File: src/rtl/vga_capture_if.sv
// Bus bundle for vga_capture: video input, CPU register/pixel port and ping-pong frame-RAM port.
// The slave modport is the capture block's view; the master modport drives it.
interface vga_capture_if;
  logic        pix_en;
  logic        vid_vs;
  logic        vid_de;
  logic        vid_pix;
  logic [23:0] addr;
  logic        we;
  logic        re;
  logic [31:0] datain;
  logic [31:0] dataout;
  logic        rvalid;
  logic [19:0] buf_wraddr;
  logic        buf_wrdata;
  logic        buf_wren0;
  logic        buf_wren1;
  logic [19:0] buf_rdaddr;
  logic        buf_q0;
  logic        buf_q1;

  modport slave (
    input  pix_en, vid_vs, vid_de, vid_pix,
    input  addr, we, re, datain,
    output dataout, rvalid,
    output buf_wraddr, buf_wrdata, buf_wren0, buf_wren1, buf_rdaddr,
    input  buf_q0, buf_q1
  );

  modport master (
    output pix_en, vid_vs, vid_de, vid_pix,
    output addr, we, re, datain,
    input  dataout, rvalid,
    input  buf_wraddr, buf_wrdata, buf_wren0, buf_wren1, buf_rdaddr,
    output buf_q0, buf_q1
  );
endinterface

File: src/rtl/vga_capture.sv
// Video capture into a ping-pong pair of 1-bit frame RAMs addressed {y,x}; the CPU reads the
// last completed frame and a control/status register.
//
//  state   | meaning
//  IDLE    | not armed, no RAM writes
//  WAIT_VS | armed, waiting for the next vertical sync fall to start a frame
//  CAPTURE | writing active pixels into buffer cap_buf; each VS fall completes a frame
module vga_capture #(
  parameter int          H_ACT     = 640,
  parameter int          V_ACT     = 480,
  parameter logic [23:0] CTRL_ADDR = 24'hfffffc
) (
  input logic          clk,
  input logic          resetn,
  vga_capture_if.slave bus
);

  typedef enum logic [1:0] {
    IDLE    = 2'd0,
    WAIT_VS = 2'd1,
    CAPTURE = 2'd2
  } state_t;

  localparam logic [10:0] H_LIM = 11'(H_ACT);
  localparam logic [10:0] V_LIM = 11'(V_ACT);

  state_t     state, state_nx;
  logic [9:0] x, y;
  logic       vs_q, de_q;
  logic       cap_buf, frame_done, ovf, cont;
  logic       vs_fall, line_end, in_win;
  logic       ctrl_wr, arm, disarm, clr;
  logic       wr_ok, clip, frame_end;
  logic       rvalid_q, rd_pix, rd_ctrl, rd_src;
  logic [3:0] rd_stat, status;
  logic       unused_bits;

  assign vs_fall  = bus.pix_en & vs_q & ~bus.vid_vs;
  assign line_end = bus.pix_en & de_q & ~bus.vid_de;
  assign in_win   = ({1'b0, x} < H_LIM) && ({1'b0, y} < V_LIM);

  assign ctrl_wr = bus.we && (bus.addr == CTRL_ADDR);
  assign arm     = ctrl_wr & bus.datain[0];
  assign disarm  = ctrl_wr & ~bus.datain[0] & ~bus.datain[1];
  assign clr     = ctrl_wr & bus.datain[2];

  assign status      = {ovf, state != IDLE, frame_done, cap_buf};
  assign unused_bits = ^bus.datain[31:3];

  always_ff @(posedge clk or negedge resetn) begin
    if (!resetn) begin
      state <= IDLE;
    end else begin
      state <= state_nx;
    end
  end

  // Disarm overrides everything, including a frame end arriving in the same cycle.
  always_comb begin
    state_nx  = state;
    wr_ok     = 1'b0;
    clip      = 1'b0;
    frame_end = 1'b0;
    case (state)
      IDLE:    if (arm) state_nx = WAIT_VS;
      WAIT_VS: if (vs_fall) state_nx = CAPTURE;
      CAPTURE: begin
        if (bus.pix_en && bus.vid_de) begin
          wr_ok = in_win;
          clip  = ~in_win;
        end
        if (vs_fall) begin
          frame_end = ~disarm;
          if (!cont) state_nx = IDLE;
        end
      end
      default: state_nx = IDLE;
    endcase
    if (disarm) state_nx = IDLE;
  end

  assign bus.buf_wraddr = {y, x};
  assign bus.buf_wrdata = wr_ok & bus.vid_pix;
  assign bus.buf_wren0  = wr_ok & ~cap_buf;
  assign bus.buf_wren1  = wr_ok & cap_buf;
  assign bus.buf_rdaddr = bus.addr[19:0];

  always_ff @(posedge clk or negedge resetn) begin
    if (!resetn) begin
      x          <= '0;
      y          <= '0;
      vs_q       <= 1'b1;
      de_q       <= 1'b0;
      cap_buf    <= 1'b0;
      frame_done <= 1'b0;
      ovf        <= 1'b0;
      cont       <= 1'b0;
    end else begin
      if (ctrl_wr) cont <= bus.datain[1];
      if (frame_end) cap_buf <= ~cap_buf;
      if (frame_end) frame_done <= 1'b1;
      else if (clr)  frame_done <= 1'b0;
      if (clip)     ovf <= 1'b1;
      else if (clr) ovf <= 1'b0;
      if (bus.pix_en) begin
        vs_q <= bus.vid_vs;
        de_q <= bus.vid_de;
        if (vs_fall) begin
          x <= '0;
          y <= '0;
        end else if (line_end) begin
          x <= '0;
          if (y != 10'h3ff) y <= y + 10'd1;
        end else if (bus.vid_de && x != 10'h3ff) begin
          x <= x + 10'd1;
        end
      end
    end
  end

  // Read source buffer and status are frozen at the re cycle.
  always_ff @(posedge clk or negedge resetn) begin
    if (!resetn) begin
      rvalid_q <= 1'b0;
      rd_pix   <= 1'b0;
      rd_ctrl  <= 1'b0;
      rd_src   <= 1'b0;
      rd_stat  <= '0;
    end else begin
      rvalid_q <= bus.re;
      rd_ctrl  <= bus.re && (bus.addr == CTRL_ADDR);
      rd_pix   <= bus.re && (bus.addr[23:20] == 4'h0);
      rd_src   <= ~cap_buf;
      rd_stat  <= status;
    end
  end

  assign bus.rvalid = rvalid_q;

  always_comb begin
    bus.dataout = '0;
    if (rd_pix) begin
      bus.dataout[0] = rd_src ? bus.buf_q1 : bus.buf_q0;
    end else if (rd_ctrl) begin
      bus.dataout[3:0] = rd_stat;
    end
  end

endmodule

File: src/flat_wrapper.sv
// flat-port wrapper written by rule: the top's interface ports become plain ports
module vga_capture_flat 
#(
  parameter int          H_ACT     = 640,
  parameter int          V_ACT     = 480,
  parameter logic [23:0] CTRL_ADDR = 24'hfffffc
)
  (clk, resetn, bus_pix_en, bus_vid_vs, bus_vid_de, bus_vid_pix, bus_addr, bus_we, bus_re, bus_datain, bus_dataout, bus_rvalid, bus_buf_wraddr, bus_buf_wrdata, bus_buf_wren0, bus_buf_wren1, bus_buf_rdaddr, bus_buf_q0, bus_buf_q1);
  vga_capture_if bus_i ();
  input logic clk;
  input logic resetn;
  input wire logic [$bits(bus_i.pix_en)-1:0] bus_pix_en;
  input wire logic [$bits(bus_i.vid_vs)-1:0] bus_vid_vs;
  input wire logic [$bits(bus_i.vid_de)-1:0] bus_vid_de;
  input wire logic [$bits(bus_i.vid_pix)-1:0] bus_vid_pix;
  input wire logic [$bits(bus_i.addr)-1:0] bus_addr;
  input wire logic [$bits(bus_i.we)-1:0] bus_we;
  input wire logic [$bits(bus_i.re)-1:0] bus_re;
  input wire logic [$bits(bus_i.datain)-1:0] bus_datain;
  output wire logic [$bits(bus_i.dataout)-1:0] bus_dataout;
  output wire logic [$bits(bus_i.rvalid)-1:0] bus_rvalid;
  output wire logic [$bits(bus_i.buf_wraddr)-1:0] bus_buf_wraddr;
  output wire logic [$bits(bus_i.buf_wrdata)-1:0] bus_buf_wrdata;
  output wire logic [$bits(bus_i.buf_wren0)-1:0] bus_buf_wren0;
  output wire logic [$bits(bus_i.buf_wren1)-1:0] bus_buf_wren1;
  output wire logic [$bits(bus_i.buf_rdaddr)-1:0] bus_buf_rdaddr;
  input wire logic [$bits(bus_i.buf_q0)-1:0] bus_buf_q0;
  input wire logic [$bits(bus_i.buf_q1)-1:0] bus_buf_q1;
  assign bus_i.pix_en = bus_pix_en;
  assign bus_i.vid_vs = bus_vid_vs;
  assign bus_i.vid_de = bus_vid_de;
  assign bus_i.vid_pix = bus_vid_pix;
  assign bus_i.addr = bus_addr;
  assign bus_i.we = bus_we;
  assign bus_i.re = bus_re;
  assign bus_i.datain = bus_datain;
  assign bus_dataout = bus_i.dataout;
  assign bus_rvalid = bus_i.rvalid;
  assign bus_buf_wraddr = bus_i.buf_wraddr;
  assign bus_buf_wrdata = bus_i.buf_wrdata;
  assign bus_buf_wren0 = bus_i.buf_wren0;
  assign bus_buf_wren1 = bus_i.buf_wren1;
  assign bus_buf_rdaddr = bus_i.buf_rdaddr;
  assign bus_i.buf_q0 = bus_buf_q0;
  assign bus_i.buf_q1 = bus_buf_q1;
  vga_capture #(.H_ACT(H_ACT), .V_ACT(V_ACT), .CTRL_ADDR(CTRL_ADDR)) u_core (.clk(clk), .resetn(resetn), .bus(bus_i));
endmodule
File: config.mk
export PLATFORM = asap7
export DESIGN_NAME = vga_capture_flat
export DESIGN_NICKNAME = d
export VERILOG_FILES = /design/src/rtl/vga_capture_if.sv /design/src/rtl/vga_capture.sv /design/src/flat_wrapper.sv
export SDC_FILE = /design/constraint.sdc
export NUM_CORES = 1
export LEC_CHECK = 0
export BUFFER_PORTS_ARGS = -buffer_cell BUFx2_ASAP7_75t_R
export CORE_AREA = 1 1 9.1 9.3
export CORNER = WC
export CTS_CLUSTER_SIZE = 25
export DETAILED_ROUTE_END_ITERATION = 8
export DIE_AREA = 0 0 10.1 10.3
export PLACE_DENSITY = 0.93
export SLEW_MARGIN = 20
export SYNTH_ARGS = -nofsm -noshare
export SYNTH_HDL_FRONTEND = slang
export SYNTH_SLANG_ARGS = --single-unit
export TNS_END_PERCENT = 1
File: constraint.sdc
# times in ps, capacitances in fF
create_clock -name clk -period 933 [get_ports clk]
set_input_delay 93.3 -clock clk [delete_from_list [all_inputs] [get_ports clk]]
set_output_delay 93.3 -clock clk [all_outputs]
set_load 1 [all_outputs]
# Word-level counts from Yosys, hierarchy flattened

Cells that the tools add are included.

Multiplexer cells: 25
Reductions and logical operators: 17
Equality and inequality tests: 9
Magnitude comparators: 2
Bitwise operators: 18
$add $sub $neg: 2

Operators by type and width:

| kind                  | count |
|---|---|
| $mux 10               | 6 |
| $eq 24x24->1 const B  | 1 |
| $add 10x1->10 const B | 2 |
| $ne 10x10->1 const B  | 2 |
| $and 1x1->1           | 11 |
| $mux 1                | 11 |
| $lt 10x10->1 const B  | 1 |
| $lt 10x9->1 const B   | 1 |
| $mux 2                | 5 |
| $reduce_bool 2->1     | 5 |
| $ne 3x1->1 const B    | 3 |
| $not 1->1             | 7 |
| $logic_and 1x1->1     | 6 |
| $pmux 2 s3            | 1 |
| $logic_not 4->1       | 1 |
| $mux 4                | 1 |
| $reduce_and 4->1      | 1 |
| $mux 3                | 1 |
| $ne 3x3->1 const B    | 1 |
| $reduce_and 3->1      | 1 |
| $reduce_bool 3->1     | 1 |
| $eq 2x1->1 const B    | 1 |
| $eq 2x2->1 const B    | 1 |
| $logic_not 2->1       | 1 |
| $reduce_and 2->1      | 1 |

Input bits: 66
Word-level logic and storage cells: 87
Bits in registers: 36

# Logic depth before layout (Yosys ltp)

Gate-level depths: netlist (run 1).

Depth after elaboration: 8
Gate-level depth with buffers: 8

# Worst setup path before layout (run 1)

OpenSTA, ideal clock, no wires.

Path kind: reg-to-reg
Start point: register u_core.y[2]
End point: register u_core.y[4]
Data required time: 922.4 ps
Arrival time: 458.4 ps
Slack: 464.0 ps
Buffers on the path: 2
Cell stages (with the launch flop): 9
Setup time: 10.6 ps
Path through: DFFASRHQNx1 -> BUFx6f -> OR3x1 -> OR4x1 -> OAI21x1 -> OR3x2 -> NAND2x1 -> OA211x2 -> BUFx6f

Longest elaborated chain between the ends: 4
Elaborated cells between the ends (all ways): 7
Classes of those cells: add/sub (1); eq/ne (1); mux (3); reduce/logical (2)

Ends and longest elaborated chain:

| element                | RTL line           | text |
|---|---|---|
| from (decl)            | vga_capture.sv:28  | `logic [9:0] x, y;` |
| from (signal assigned) | vga_capture.sv:113 | `if (y != 10'h3ff) y <= y + 10'd1;` |
| $add 10x1->10          | vga_capture.sv:113 |  |
| $mux 10                | vga_capture.sv:113 |  |
| $mux 10                | vga_capture.sv:111 | `end else if (line_end) begin` |
| $mux 10                | vga_capture.sv:108 | `if (vs_fall) begin` |

Parallel ways exist; a longest one is shown, timed or not. The select of a mux whose other input is x is not followed.
A chain may end at the register's enable or synchronous reset.

# Worst setup path in the final report (run 1)

Start point: register u_core.y[2]
End point: register u_core.y[7]

Same word-level chain as after synthesis.

==> summary.txt, run 1 <==
Logic synthesis
  – #FFs+latches synth: 36
  – Fraction of the mapped netlist area in compound gates: 10.9%
  – Seq/Total Area, Yosys: 44.0%
  – Synth Cell Area: 31.0 um^2
  – Yosys warns: 1
  – Synth Area per Inst: 0.128 um^2
  – Synth cell types: 24
  – Simple-Gate Fraction of Synth Area: 24.1%
  – Area leader, netlist: DFFASRHQNx1
  – Main combinational cell family by area after synthesis: simple AND/OR/NAND/NOR gates
  – Post-synth top area share: 44.0%
  – Mapped Cells: 242
  – Adder-cell share of the synthesized area: 0%
  – Largest cells by area after synthesis: DFFASRHQNx1 44%, BUFx2 12%, INVx1 4.7%
  – Xor/xnor share of the synthesized area: 3.10%

Final layout
  – N_diodes: 0
  – Sequential cell area: 13.6 um^2
  – Share of cells above drive strength 1: 34.8%
  – Commonest non-fill, non-tap cell in the layout: BUFx2
  – Area delta synth->final: 25.1%
  – Most used cells in the layout excluding fill and tap cells: 90 x BUFx2, 36 x DFFASRHQNx1, 36 x TIEHIx1
  – Area occupied by multi-input gates: 11.8 um^2
  – Nets: 411
  – Fillers: 345

Floorplanning
  – I/O pin count: 142
  – Die X: 10.1 um
  – FP Rows: 30
  – Core Area: 65.2 um^2
  – Die area: 104 um^2
  – Die Ht: 10.3 um
  – Starting density of the core: 47.6%

Worst setup path
  – Max incr delay on CP: 135 ps
  – WP data arrival: 563 ps
  – CP startpoint kind: flip-flop
  – Crit-path most repeated cell: OR4x1
  – Worst Setup Path Type: flip-flop to flip-flop
  – Slowest cell on crit path: DFFASRHQNx1
  – Worst-path maximum fanout: 8
  – CP Capture Type: flip-flop
  – WP data required: 983 ps
  – CP Cell Sequence: OR3x1 > OR4x1 > OAI21x1 > OR4x1 > XNOR2x2 > AND2x2

Placed design
  – Post-DP HPWL: 518 um
  – Routability cong.: 0.598
  – # port buffers: 84
  – Post-Place Worst Slack: 433 ps

Timing
  – Fin Hold WS: 14.6 ps
  – Setup violations, final: 0
  – Fin Setup TNS: 0 ps
  – Worst setup margin: 420 ps
  – Final worst-path cycle share: 55.0%
  – RSZ-0062 raised after global routing: no
  – Clock Skew: 6.62 ps
  – Crit path time final: 513 ps
  – Rel. slew slack: 58.0%
  – Worst-Margin Slew: 134 ps
  – Max Clk Rate: 1950 MHz
  – Fin. Hold Viols: 0
  – Max-slew violations: 0

Clock tree
  – Hold buffers post-CTS: 0
  – Worst skew pair latency: 75 ps
  – Max clock buf depth: 2
  – Clock buffer count from CTS: 5
  – Post-cts sizing count: 0
  – Post-CTS Setup Inserts: 0
  – H-tree depth: 2
  – Clk root buf: BUFx2
  – Reg clk slew, reported paths: 49 ps
  – Sink Count: 36
  – CTS tree: built

Routing
  – Detailed-route DRC error count: 0
  – DR WL/cell: 1.51 um
  – Post-route ant nets: 0
  – Final WL: 611 um
  – Routed vias/inst: 5.77
  – DR vias: 2,336
  – Initial drt markers: 65
  – DR pass1 iterations: 3

Power and ir drop
  – Maximum vdd ir drop: 0.580 mV
  – Pleak: 0.402 uW
  – PwrDens: 1970 mW/mm^2
  – PnR Total Power: 76.3 uW

GRT
  – Vias in the first global route: 2,316
  – First-pass GRT wire length: 997 um
  – Gr usage total: 7.35%
  – Grt ovf: 0
  – Largest net degree at the start of global routing: 37

Flow run
  – # Max-Cap Violations: 0

Status
  – Status: finished clean

Worst hold path
  – Hold Crit Class: input pin to flip-flop
[synth_stat cells (all sizes together)]
| cell | count |
|---|---|
| INV | 33 |
| AND3 | 14 |
| NAND2 | 11 |
| AOI21 | 3 |
| OR4 | 8 |
| OA211 | 2 |
| NOR2 | 12 |
| TIEHI | 1 |
| XNOR2 | 6 |
| OAI21 | 12 |
| DFFASRHQN | 36 |
| TIELO | 1 |
| OA31 | 1 |
| BUF | 53 |
| OA21 | 3 |
| OR3 | 12 |
| NAND3 | 1 |
| AND5 | 2 |
| OR5 | 1 |
| AO21 | 10 |
| AND4 | 7 |
| AND2 | 13 |
[sequential cells by signal, indices dropped and copies added (netlist names), 2 cells and up]
register,cells
u_core.rd_stat,4
u_core.x,10
u_core.state,2
u_core.y,10
[cells by family after synthesis]
| family | after synthesis |
|---|---|
| xor+xnor | 6 |
| simple gates | 81 |
| other cells | 2 |
| compound gates | 31 |
| flops | 36 |
| buf+inv | 86 |
[per-stage QoR]
stage,util (%),instance area (um^2),instances
after CTS,58.8,38.3,402
after global routing,59.5,38.8,405
after global placement,57.7,37.6,395
final,59.5,38.8,405
after detailed placement,57.7,37.6,395
after floorplan,-,33.7,304
[layout make-up]
cell class,count,share of cell area (%)
clock buffer,7,1.84
inverter,33,3.72
multi-input combinational,118,30.5
sequential,36,35.2
tap,60,4.51
tie,64,7.22
timing repair buffer,87,17.0
[power by group]
part / internal [uW] / leakage, uW / total, uW / switching [uW]
Clock: 9.91 / 0.0113 / 20.9 / 11.0
Sequential: 30.9 / 0.0782 / 34.9 / 3.90
Combinational: 10.4 / 0.313 / 20.5 / 9.84
[worst max-delay path, delay by kind of cell, from the launching register on]
family,cells,cell delay [ps]
flip-flops,1,135
AND/OR/NAND/NOR,4,243
XOR/XNOR,1,38
AO/OA/AOI/OAI,1,68
[final timing paths]
kind / from / end / slack [ps] / cells past startpoint
max: u_core.y[2]$_DFFE_PN0P_ / u_core.y[7]$_DFFE_PN0P_ / 420 / 6
min: bus_re / u_core.bus.rvalid$_DFF_PN0_ / 15 / 1
max reg2reg: u_core.y[2]$_DFFE_PN0P_ / u_core.y[7]$_DFFE_PN0P_ / 420 / 6
min reg2reg: u_core.cap_buf$_DFFE_PN0P_ / u_core.rd_src$_DFF_PN0_ / 76 / 0
max in group asynchronous: resetn / u_core.ovf$_DFFE_PN0P_ / 820 / 3
min in group asynchronous: resetn / u_core.y[5]$_DFFE_PN0P_ / 28 / 2
[metal layers]
| metal | vias to the layer above | track usage [%] | routed length, um |
|---|---|---|---|
| M1 | 878 | - | - |
| M2 | 1209 | 12.9 | 175 |
| M3 | 196 | 14.5 | 291 |
| M4 | 53 | 5.45 | 106 |
| M5 | 0 | 3.46 | 37 |
| M6 | 0 | 0 | 0 |
| M7 | - | 0 | 0 |
Power figures use the tool's default switching activity.
==> run 2, diff against run 1 <==
- CORE_AREA: 1 1 9.1 9.3 -> 1 1 9.4 9.6
- DIE_AREA: 0 0 10.1 10.3 -> 0 0 10.4 10.6
- PLACE_DENSITY: 0.93 -> 0.88
- clock period: 933 -> 500 ps (I/O delays scaled with it)
==> run 2 against run 1 <==
  * Non-clock buffer count grew 12
  * Cell count up 3.5%
  * Global-route usage down 0.35 points
  * Core utilization fell by 2.9 points
  * Sequential share of layout area down 0.78 points
  * Clock-buffer cell count stayed put
  * Combinational power rose by 99%
  * Sequential cell count stayed put
  * Highest routed layer unchanged
==> summary.txt, run 2 (synthesized netlist as in run 1, its figures left out) <==
Status
  – Status: finished clean

Power and ir drop
  – Maximum vdd ir drop: 0.847 mV
  – PwrDens: 3620 mW/mm^2
  – Internal power consumption: 96.7 uW
  – Net Sw Frac: 32.3%
  – Clock share of power: 27.0%
  – Sequential Power Share: 44.6%
  – Combinational power share: 28.4%
  – Pleak: 0.414 uW
  – Net Switching: 46.3 uW

GRT
  – First-pass GRT wire length: 1.01 mm
  – Vias in the first global route: 2,311
  – Grt ovf: 0
  – Largest net degree at the start of global routing: 37
  – Gr usage total: 7.00%

Worst setup path
  – Worst R2R Path Depth: 6
  – Beginning of the worst register-to-register path: u_core.y[3]$_DFFE_PN0P_
  – Worst-path maximum fanout: 4
  – R2r endpoint: u_core.y[7]$_DFFE_PN0P_
  – R2r setup slk: 45 ps
  – WP data required: 450 ps
  – CP Capture Type: primary output
  – CP startpoint kind: flip-flop
  – Worst Setup Path Type: flip-flop to primary output
  – WP data arrival: 408 ps

Routing
  – Detailed-route DRC error count: 0
  – Initial drt markers: 34
  – Post-route M2 wirelength: 186 um
  – Wire length on M3: 298 um
  – Routed vias/inst: 5.64
  – DR pass1 iterations: 4
  – Final WL: 627 um
  – DR WL/cell: 1.50 um
  – DR vias: 2,364
  – M4 Wirelength: 106 um
  – Post-route ant nets: 0

Worst hold path
  – Hold Crit Class: input pin to flip-flop
  – WHS Endpoint: u_core.de_q$_DFFE_PN0P_
  – Hold_sp: bus_pix_en
  – Worst Hold Path Cells: 2

Timing
  – Clock Skew: 7.03 ps
  – Final worst-path cycle share: 91.5%
  – Fin. Hold Viols: 0
  – Max Clk Rate: 2190 MHz
  – Rel. slew slack: 56.6%
  – Worst-Margin Slew: 139 ps
  – Setup violations, final: 0
  – RSZ-0062 raised after global routing: no
  – Fin Hold WS: 8.04 ps
  – Max-slew violations: 0
  – Crit path time final: 458 ps
  – Fin Setup TNS: 0 ps

Placed design
  – Routability cong.: 0.594
  – Post-DP HPWL: 527 um
  – # port buffers: 84

Clock tree
  – CTS tree: built
  – Clock buffer count from CTS: 5
  – Post-cts sizing count: 0
  – Post-CTS Setup Inserts: 0
  – Sink Count: 36
  – Max clock buf depth: 2
  – Hold buffers post-CTS: 6
  – Worst skew pair latency: 76 ps
  – Reg clk slew, reported paths: 49 ps
  – H-tree depth: 2
  – Clk root buf: BUFx2

Final layout
  – Share of cells above drive strength 1: 37.0%
  – Most used cells in the layout excluding fill and tap cells: 102 x BUFx2, 36 x DFFASRHQNx1, 36 x TIEHIx1
  – Area occupied by multi-input gates: 11.8 um^2
  – Sequential cell area: 13.6 um^2
  – Commonest non-fill, non-tap cell in the layout: BUFx2
  – Fillers: 385
  – Area delta synth->final: 27.9%
  – Nets: 423
  – N_diodes: 0
  – Largest registers: u_core.x (10), u_core.y (10), u_core.rd_stat (4)

Floorplanning
  – Core Area: 70.1 um^2
  – Die X: 10.4 um
  – Starting density of the core: 44.3%
  – FP Rows: 31
  – I/O pin count: 142
  – Die area: 110 um^2
  – Die Ht: 10.6 um

Flow run
  – # Max-Cap Violations: 0
[run 2: cell types whose count changed in the layout (fill, tap and decap cells not counted), sizes merged]
| cell | previous run | this run |
|---|---|---|
| BUF | 94 | 106 |
[run 2: power by group through the flow]
stage | clock network [uW] | registers (uW) | logic (uW)
2_1_floorplan | 0 | 64.7 | 30.7
3_3_place_gp | 0 | 65.3 | 38.5
3_5_place_dp | 0 | 65.5 | 39.1
4_1_cts | 39.5 | 63.9 | 39.8
5_1_grt | 42.2 | 64.5 | 43.1
6_report | 38.8 | 63.9 | 40.7
[run 2: metal layers]
metal	vias to the layer above	GRT usage (%)	part of all wire, %
M6	0	0	0
M4	44	5.22	17
M2	1211	12.5	30
M5	0	3.00	5.4
M3	207	13.8	48
M7	-	0	0
M1	902	-	-
[run 2: critical path: stages, from the launching register on]
cell,delay (ps)
DFFASRHQNx1,114
OR4x1,43
AND3x1,46
AND4x1,62
AND2x2,38
BUFx2,27
[run 2: final cells by class]
cell class	instances	area share, %
sequential	36	34.4
multi-input combinational	118	29.8
timing repair buffer	99	18.7
tie	64	7.06
tap	62	4.56
inverter	33	3.64
clock buffer	7	1.80
[run 2: worst max path at each step]
stage,start,endpoint,slack [ps],cells past startpoint
2_1_floorplan,u_core.y[2]$_DFFE_PN0P_,u_core.y[4]$_DFFE_PN0P_,31,8
3_3_place_gp,u_core.y[3]$_DFFE_PN0P_,u_core.y[7]$_DFFE_PN0P_,58,6
3_5_place_dp,u_core.y[3]$_DFFE_PN0P_,u_core.y[7]$_DFFE_PN0P_,51,6
4_1_cts,u_core.y[6]$_DFFE_PN0P_,bus_buf_wrdata,42,5
5_1_grt,u_core.x[8]$_DFFE_PN0P_,bus_buf_wrdata,25,5
6_report,u_core.y[6]$_DFFE_PN0P_,bus_buf_wrdata,42,5
[run 2: through the flow]
step                power, uW  worst slack (ps)  utilization, %  cells  cell area [um^2]
detailed placement        105              50.9            54.0    400              37.9
floorplan                95.4              31.0               -    304              33.7
finish                    143              42.4            56.6    419              39.7
global placement          104              57.5            54.0    400              37.9
CTS                       143              42.4            55.7    413              39.0
global route              150              24.7            56.6    419              39.7
==> run 3, diff against run 2 <==
- SETUP_SLACK_MARGIN: unset -> 50.0
==> run 3 against run 2 <==
  * Worst setup slack better by 21 ps
  * Fmax is 4.9% higher
  * Clock-buffer cell count is 1 lower
  * Worst hold slack worse by 0.52 ps
  * Core utilization is 1.5 points higher
  * Critical path depth stayed put
  * Sequential cell count stayed put
  * Sequential power hardly changed
  * Critical endpoint unchanged
==> summary.txt, run 3 (synthesized netlist as in run 1, its figures left out) <==
Status
  – Status: finished clean

Clock tree
  – CTS tree: built
  – H-tree depth: 2
  – Clock buffer count from CTS: 5
  – Max clock buf depth: 2
  – Reg clk slew, reported paths: 57 ps
  – Clk root buf: BUFx2
  – Sink Count: 36
  – Worst skew pair latency: 79 ps

Floorplanning
  – FP Rows: 31
  – Core Area: 70.1 um^2
  – Die X: 10.4 um
  – I/O pin count: 142
  – Die area: 110 um^2
  – Starting density of the core: 44.3%
  – Die Ht: 10.6 um

Final layout
  – Final instance area: 40.7 um^2
  – Post-route insts no fill: 434
  – Final Util: 58.1%
  – Area delta synth->final: 31.2%
  – Commonest non-fill, non-tap cell in the layout: BUFx2
  – Fillers: 379
  – Most used cells in the layout excluding fill and tap cells: 113 x BUFx2, 36 x DFFASRHQNx1, 36 x TIEHIx1
  – Share of cells above drive strength 1: 39.8%
  – Nets: 437
  – N_diodes: 0
  – Largest registers: u_core.x (10), u_core.y (10), u_core.rd_stat (4)

Routing
  – Final WL: 625 um
  – Detailed-route DRC error count: 0
  – DR pass1 iterations: 4
  – DR WL/cell: 1.44 um
  – Post-route ant nets: 0
  – Initial drt markers: 55
  – DR vias: 2,398
  – Routed vias/inst: 5.53

Timing
  – Setup violations, final: 0
  – Worst-Margin Slew: 133 ps
  – Fin. Hold Viols: 0
  – Fin Setup TNS: 0 ps
  – Max Clk Rate: 2290 MHz
  – Fin Hold WS: 7.52 ps
  – RSZ-0062 raised after global routing: yes
  – Crit path time final: 436 ps
  – Clock Skew: 8.93 ps
  – Final worst-path cycle share: 87.3%
  – Max-slew violations: 0
  – Rel. slew slack: 58.4%

Worst hold path
  – Worst Hold Path Cells: 3
  – Hold Crit Class: input pin to flip-flop
  – Hold_sp: bus_datain[2]
  – WHS Endpoint: u_core.frame_done$_DFFE_PN0P_

Worst setup path
  – CP startpoint kind: flip-flop
  – Beginning of the worst register-to-register path: u_core.y[3]$_DFFE_PN0P_
  – CP Capture Type: primary output
  – WP data arrival: 386 ps
  – R2r endpoint: u_core.y[7]$_DFFE_PN0P_
  – WP data required: 450 ps
  – Worst-path maximum fanout: 3
  – Worst R2R Path Depth: 6
  – R2r setup slk: 65 ps
  – Worst Setup Path Type: flip-flop to primary output

Placed design
  – Routability cong.: 0.594
  – Placed Cells incl. Taps: 400
  – Post-DP HPWL: 504 um
  – # port buffers: 84
  – Dpl cell area: 37.9 um^2

GRT
  – Gr usage total: 6.98%
  – Vias in the first global route: 2,243
  – Largest net degree at the start of global routing: 37
  – First-pass GRT wire length: 993 um
  – Grt ovf: 0

Power and ir drop
  – PwrDens: 3550 mW/mm^2
  – Sequential Power Share: 44.0%
  – Maximum vdd ir drop: 1.18 mV
  – Pleak: 0.437 uW
  – Internal power consumption: 95.0 uW
  – Net Sw Frac: 33.9%
  – Combinational power share: 29.0%
  – Clock share of power: 27.0%
  – Net Switching: 48.9 uW

Flow run
  – # Max-Cap Violations: 0
run 3: cell count changes in the layout (fill, tap and decap cells not counted):
cell    delta
BUFx2     +11
AND4x1     -1
BUFx3      +3
BUFx8      -2
INVx3      +1
BUFx6f     +1
AND4x2     +1
INVx4      +1
run 3: worst max-delay path by stage:
stage	slack, ps	from	cells after the start	end
6_report	64	u_core.y[5]$_DFFE_PN0P_	5	bus_buf_wrdata
5_1_grt	47	u_core.y[5]$_DFFE_PN0P_	5	bus_buf_wren0
4_1_cts	48	u_core.x[2]$_DFFE_PN0P_	6	u_core.x[8]$_DFFE_PN0P_
3_5_place_dp	53	u_core.x[2]$_DFFE_PN0P_	6	u_core.x[8]$_DFFE_PN0P_
3_3_place_gp	61	u_core.x[2]$_DFFE_PN0P_	6	u_core.x[8]$_DFFE_PN0P_
2_1_floorplan	39	u_core.y[2]$_DFFE_PN0P_	8	u_core.y[4]$_DFFE_PN0P_
run 3: area by class of cell:
class                   count  area (um^2)  share of cell area [%]
repair buffers            113         8.43                    20.7
tie cells                  64         2.80                    6.88
flip-flops and latches     36         13.6                    33.5
clock buffers               6        0.569                    1.40
inverters                  33         1.44                    3.55
well taps                  62         1.81                    4.44
clock inverters             2        0.160                   0.394
multi-input cells         118         11.8                    29.1
run 3: layer usage:
layer	wire, um	track usage, %	share of wire [%]
M2	197	13.0	32
M3	277	13.1	44
M4	109	5.08	17
M5	40	3.39	6.4
M6	0	0	0
M7	0	0	0
run 3: worst max-delay path, stage by stage, from the launching register on:
cell         delay [ps]
DFFASRHQNx1         105
OR4x1                70
AND3x1               36
AND4x2               36
AND2x2               33
BUFx3                27
run 3: through the flow:
stage	worst slack, ps	power [uW]
finish	63.7	144
global route	47.4	151
CTS	47.7	144
detailed placement	52.8	104
global placement	61.3	104
floorplan	38.6	95.4
run 3: repair_timing:
action | CTS | global route
pin swaps | 0 | 6
setup buffers | 7 | 6
setup endpoints to repair | 4 | 8
gates resized for setup | 0 | 4
hold buffers | 7 | 4
endpoints found under the hold margin | 6 | 12
run 3: power by group through the flow:
stage | Sequential [uW] | Clock, uW | Combinational [uW]
4_1_cts | 63.9 | 39.9 | 39.7
5_1_grt | 64.2 | 42.3 | 44.5
6_report | 63.6 | 38.9 | 41.9
3_5_place_dp | 65.5 | 0 | 38.9
2_1_floorplan | 64.7 | 0 | 30.7
3_3_place_gp | 65.3 | 0 | 38.5
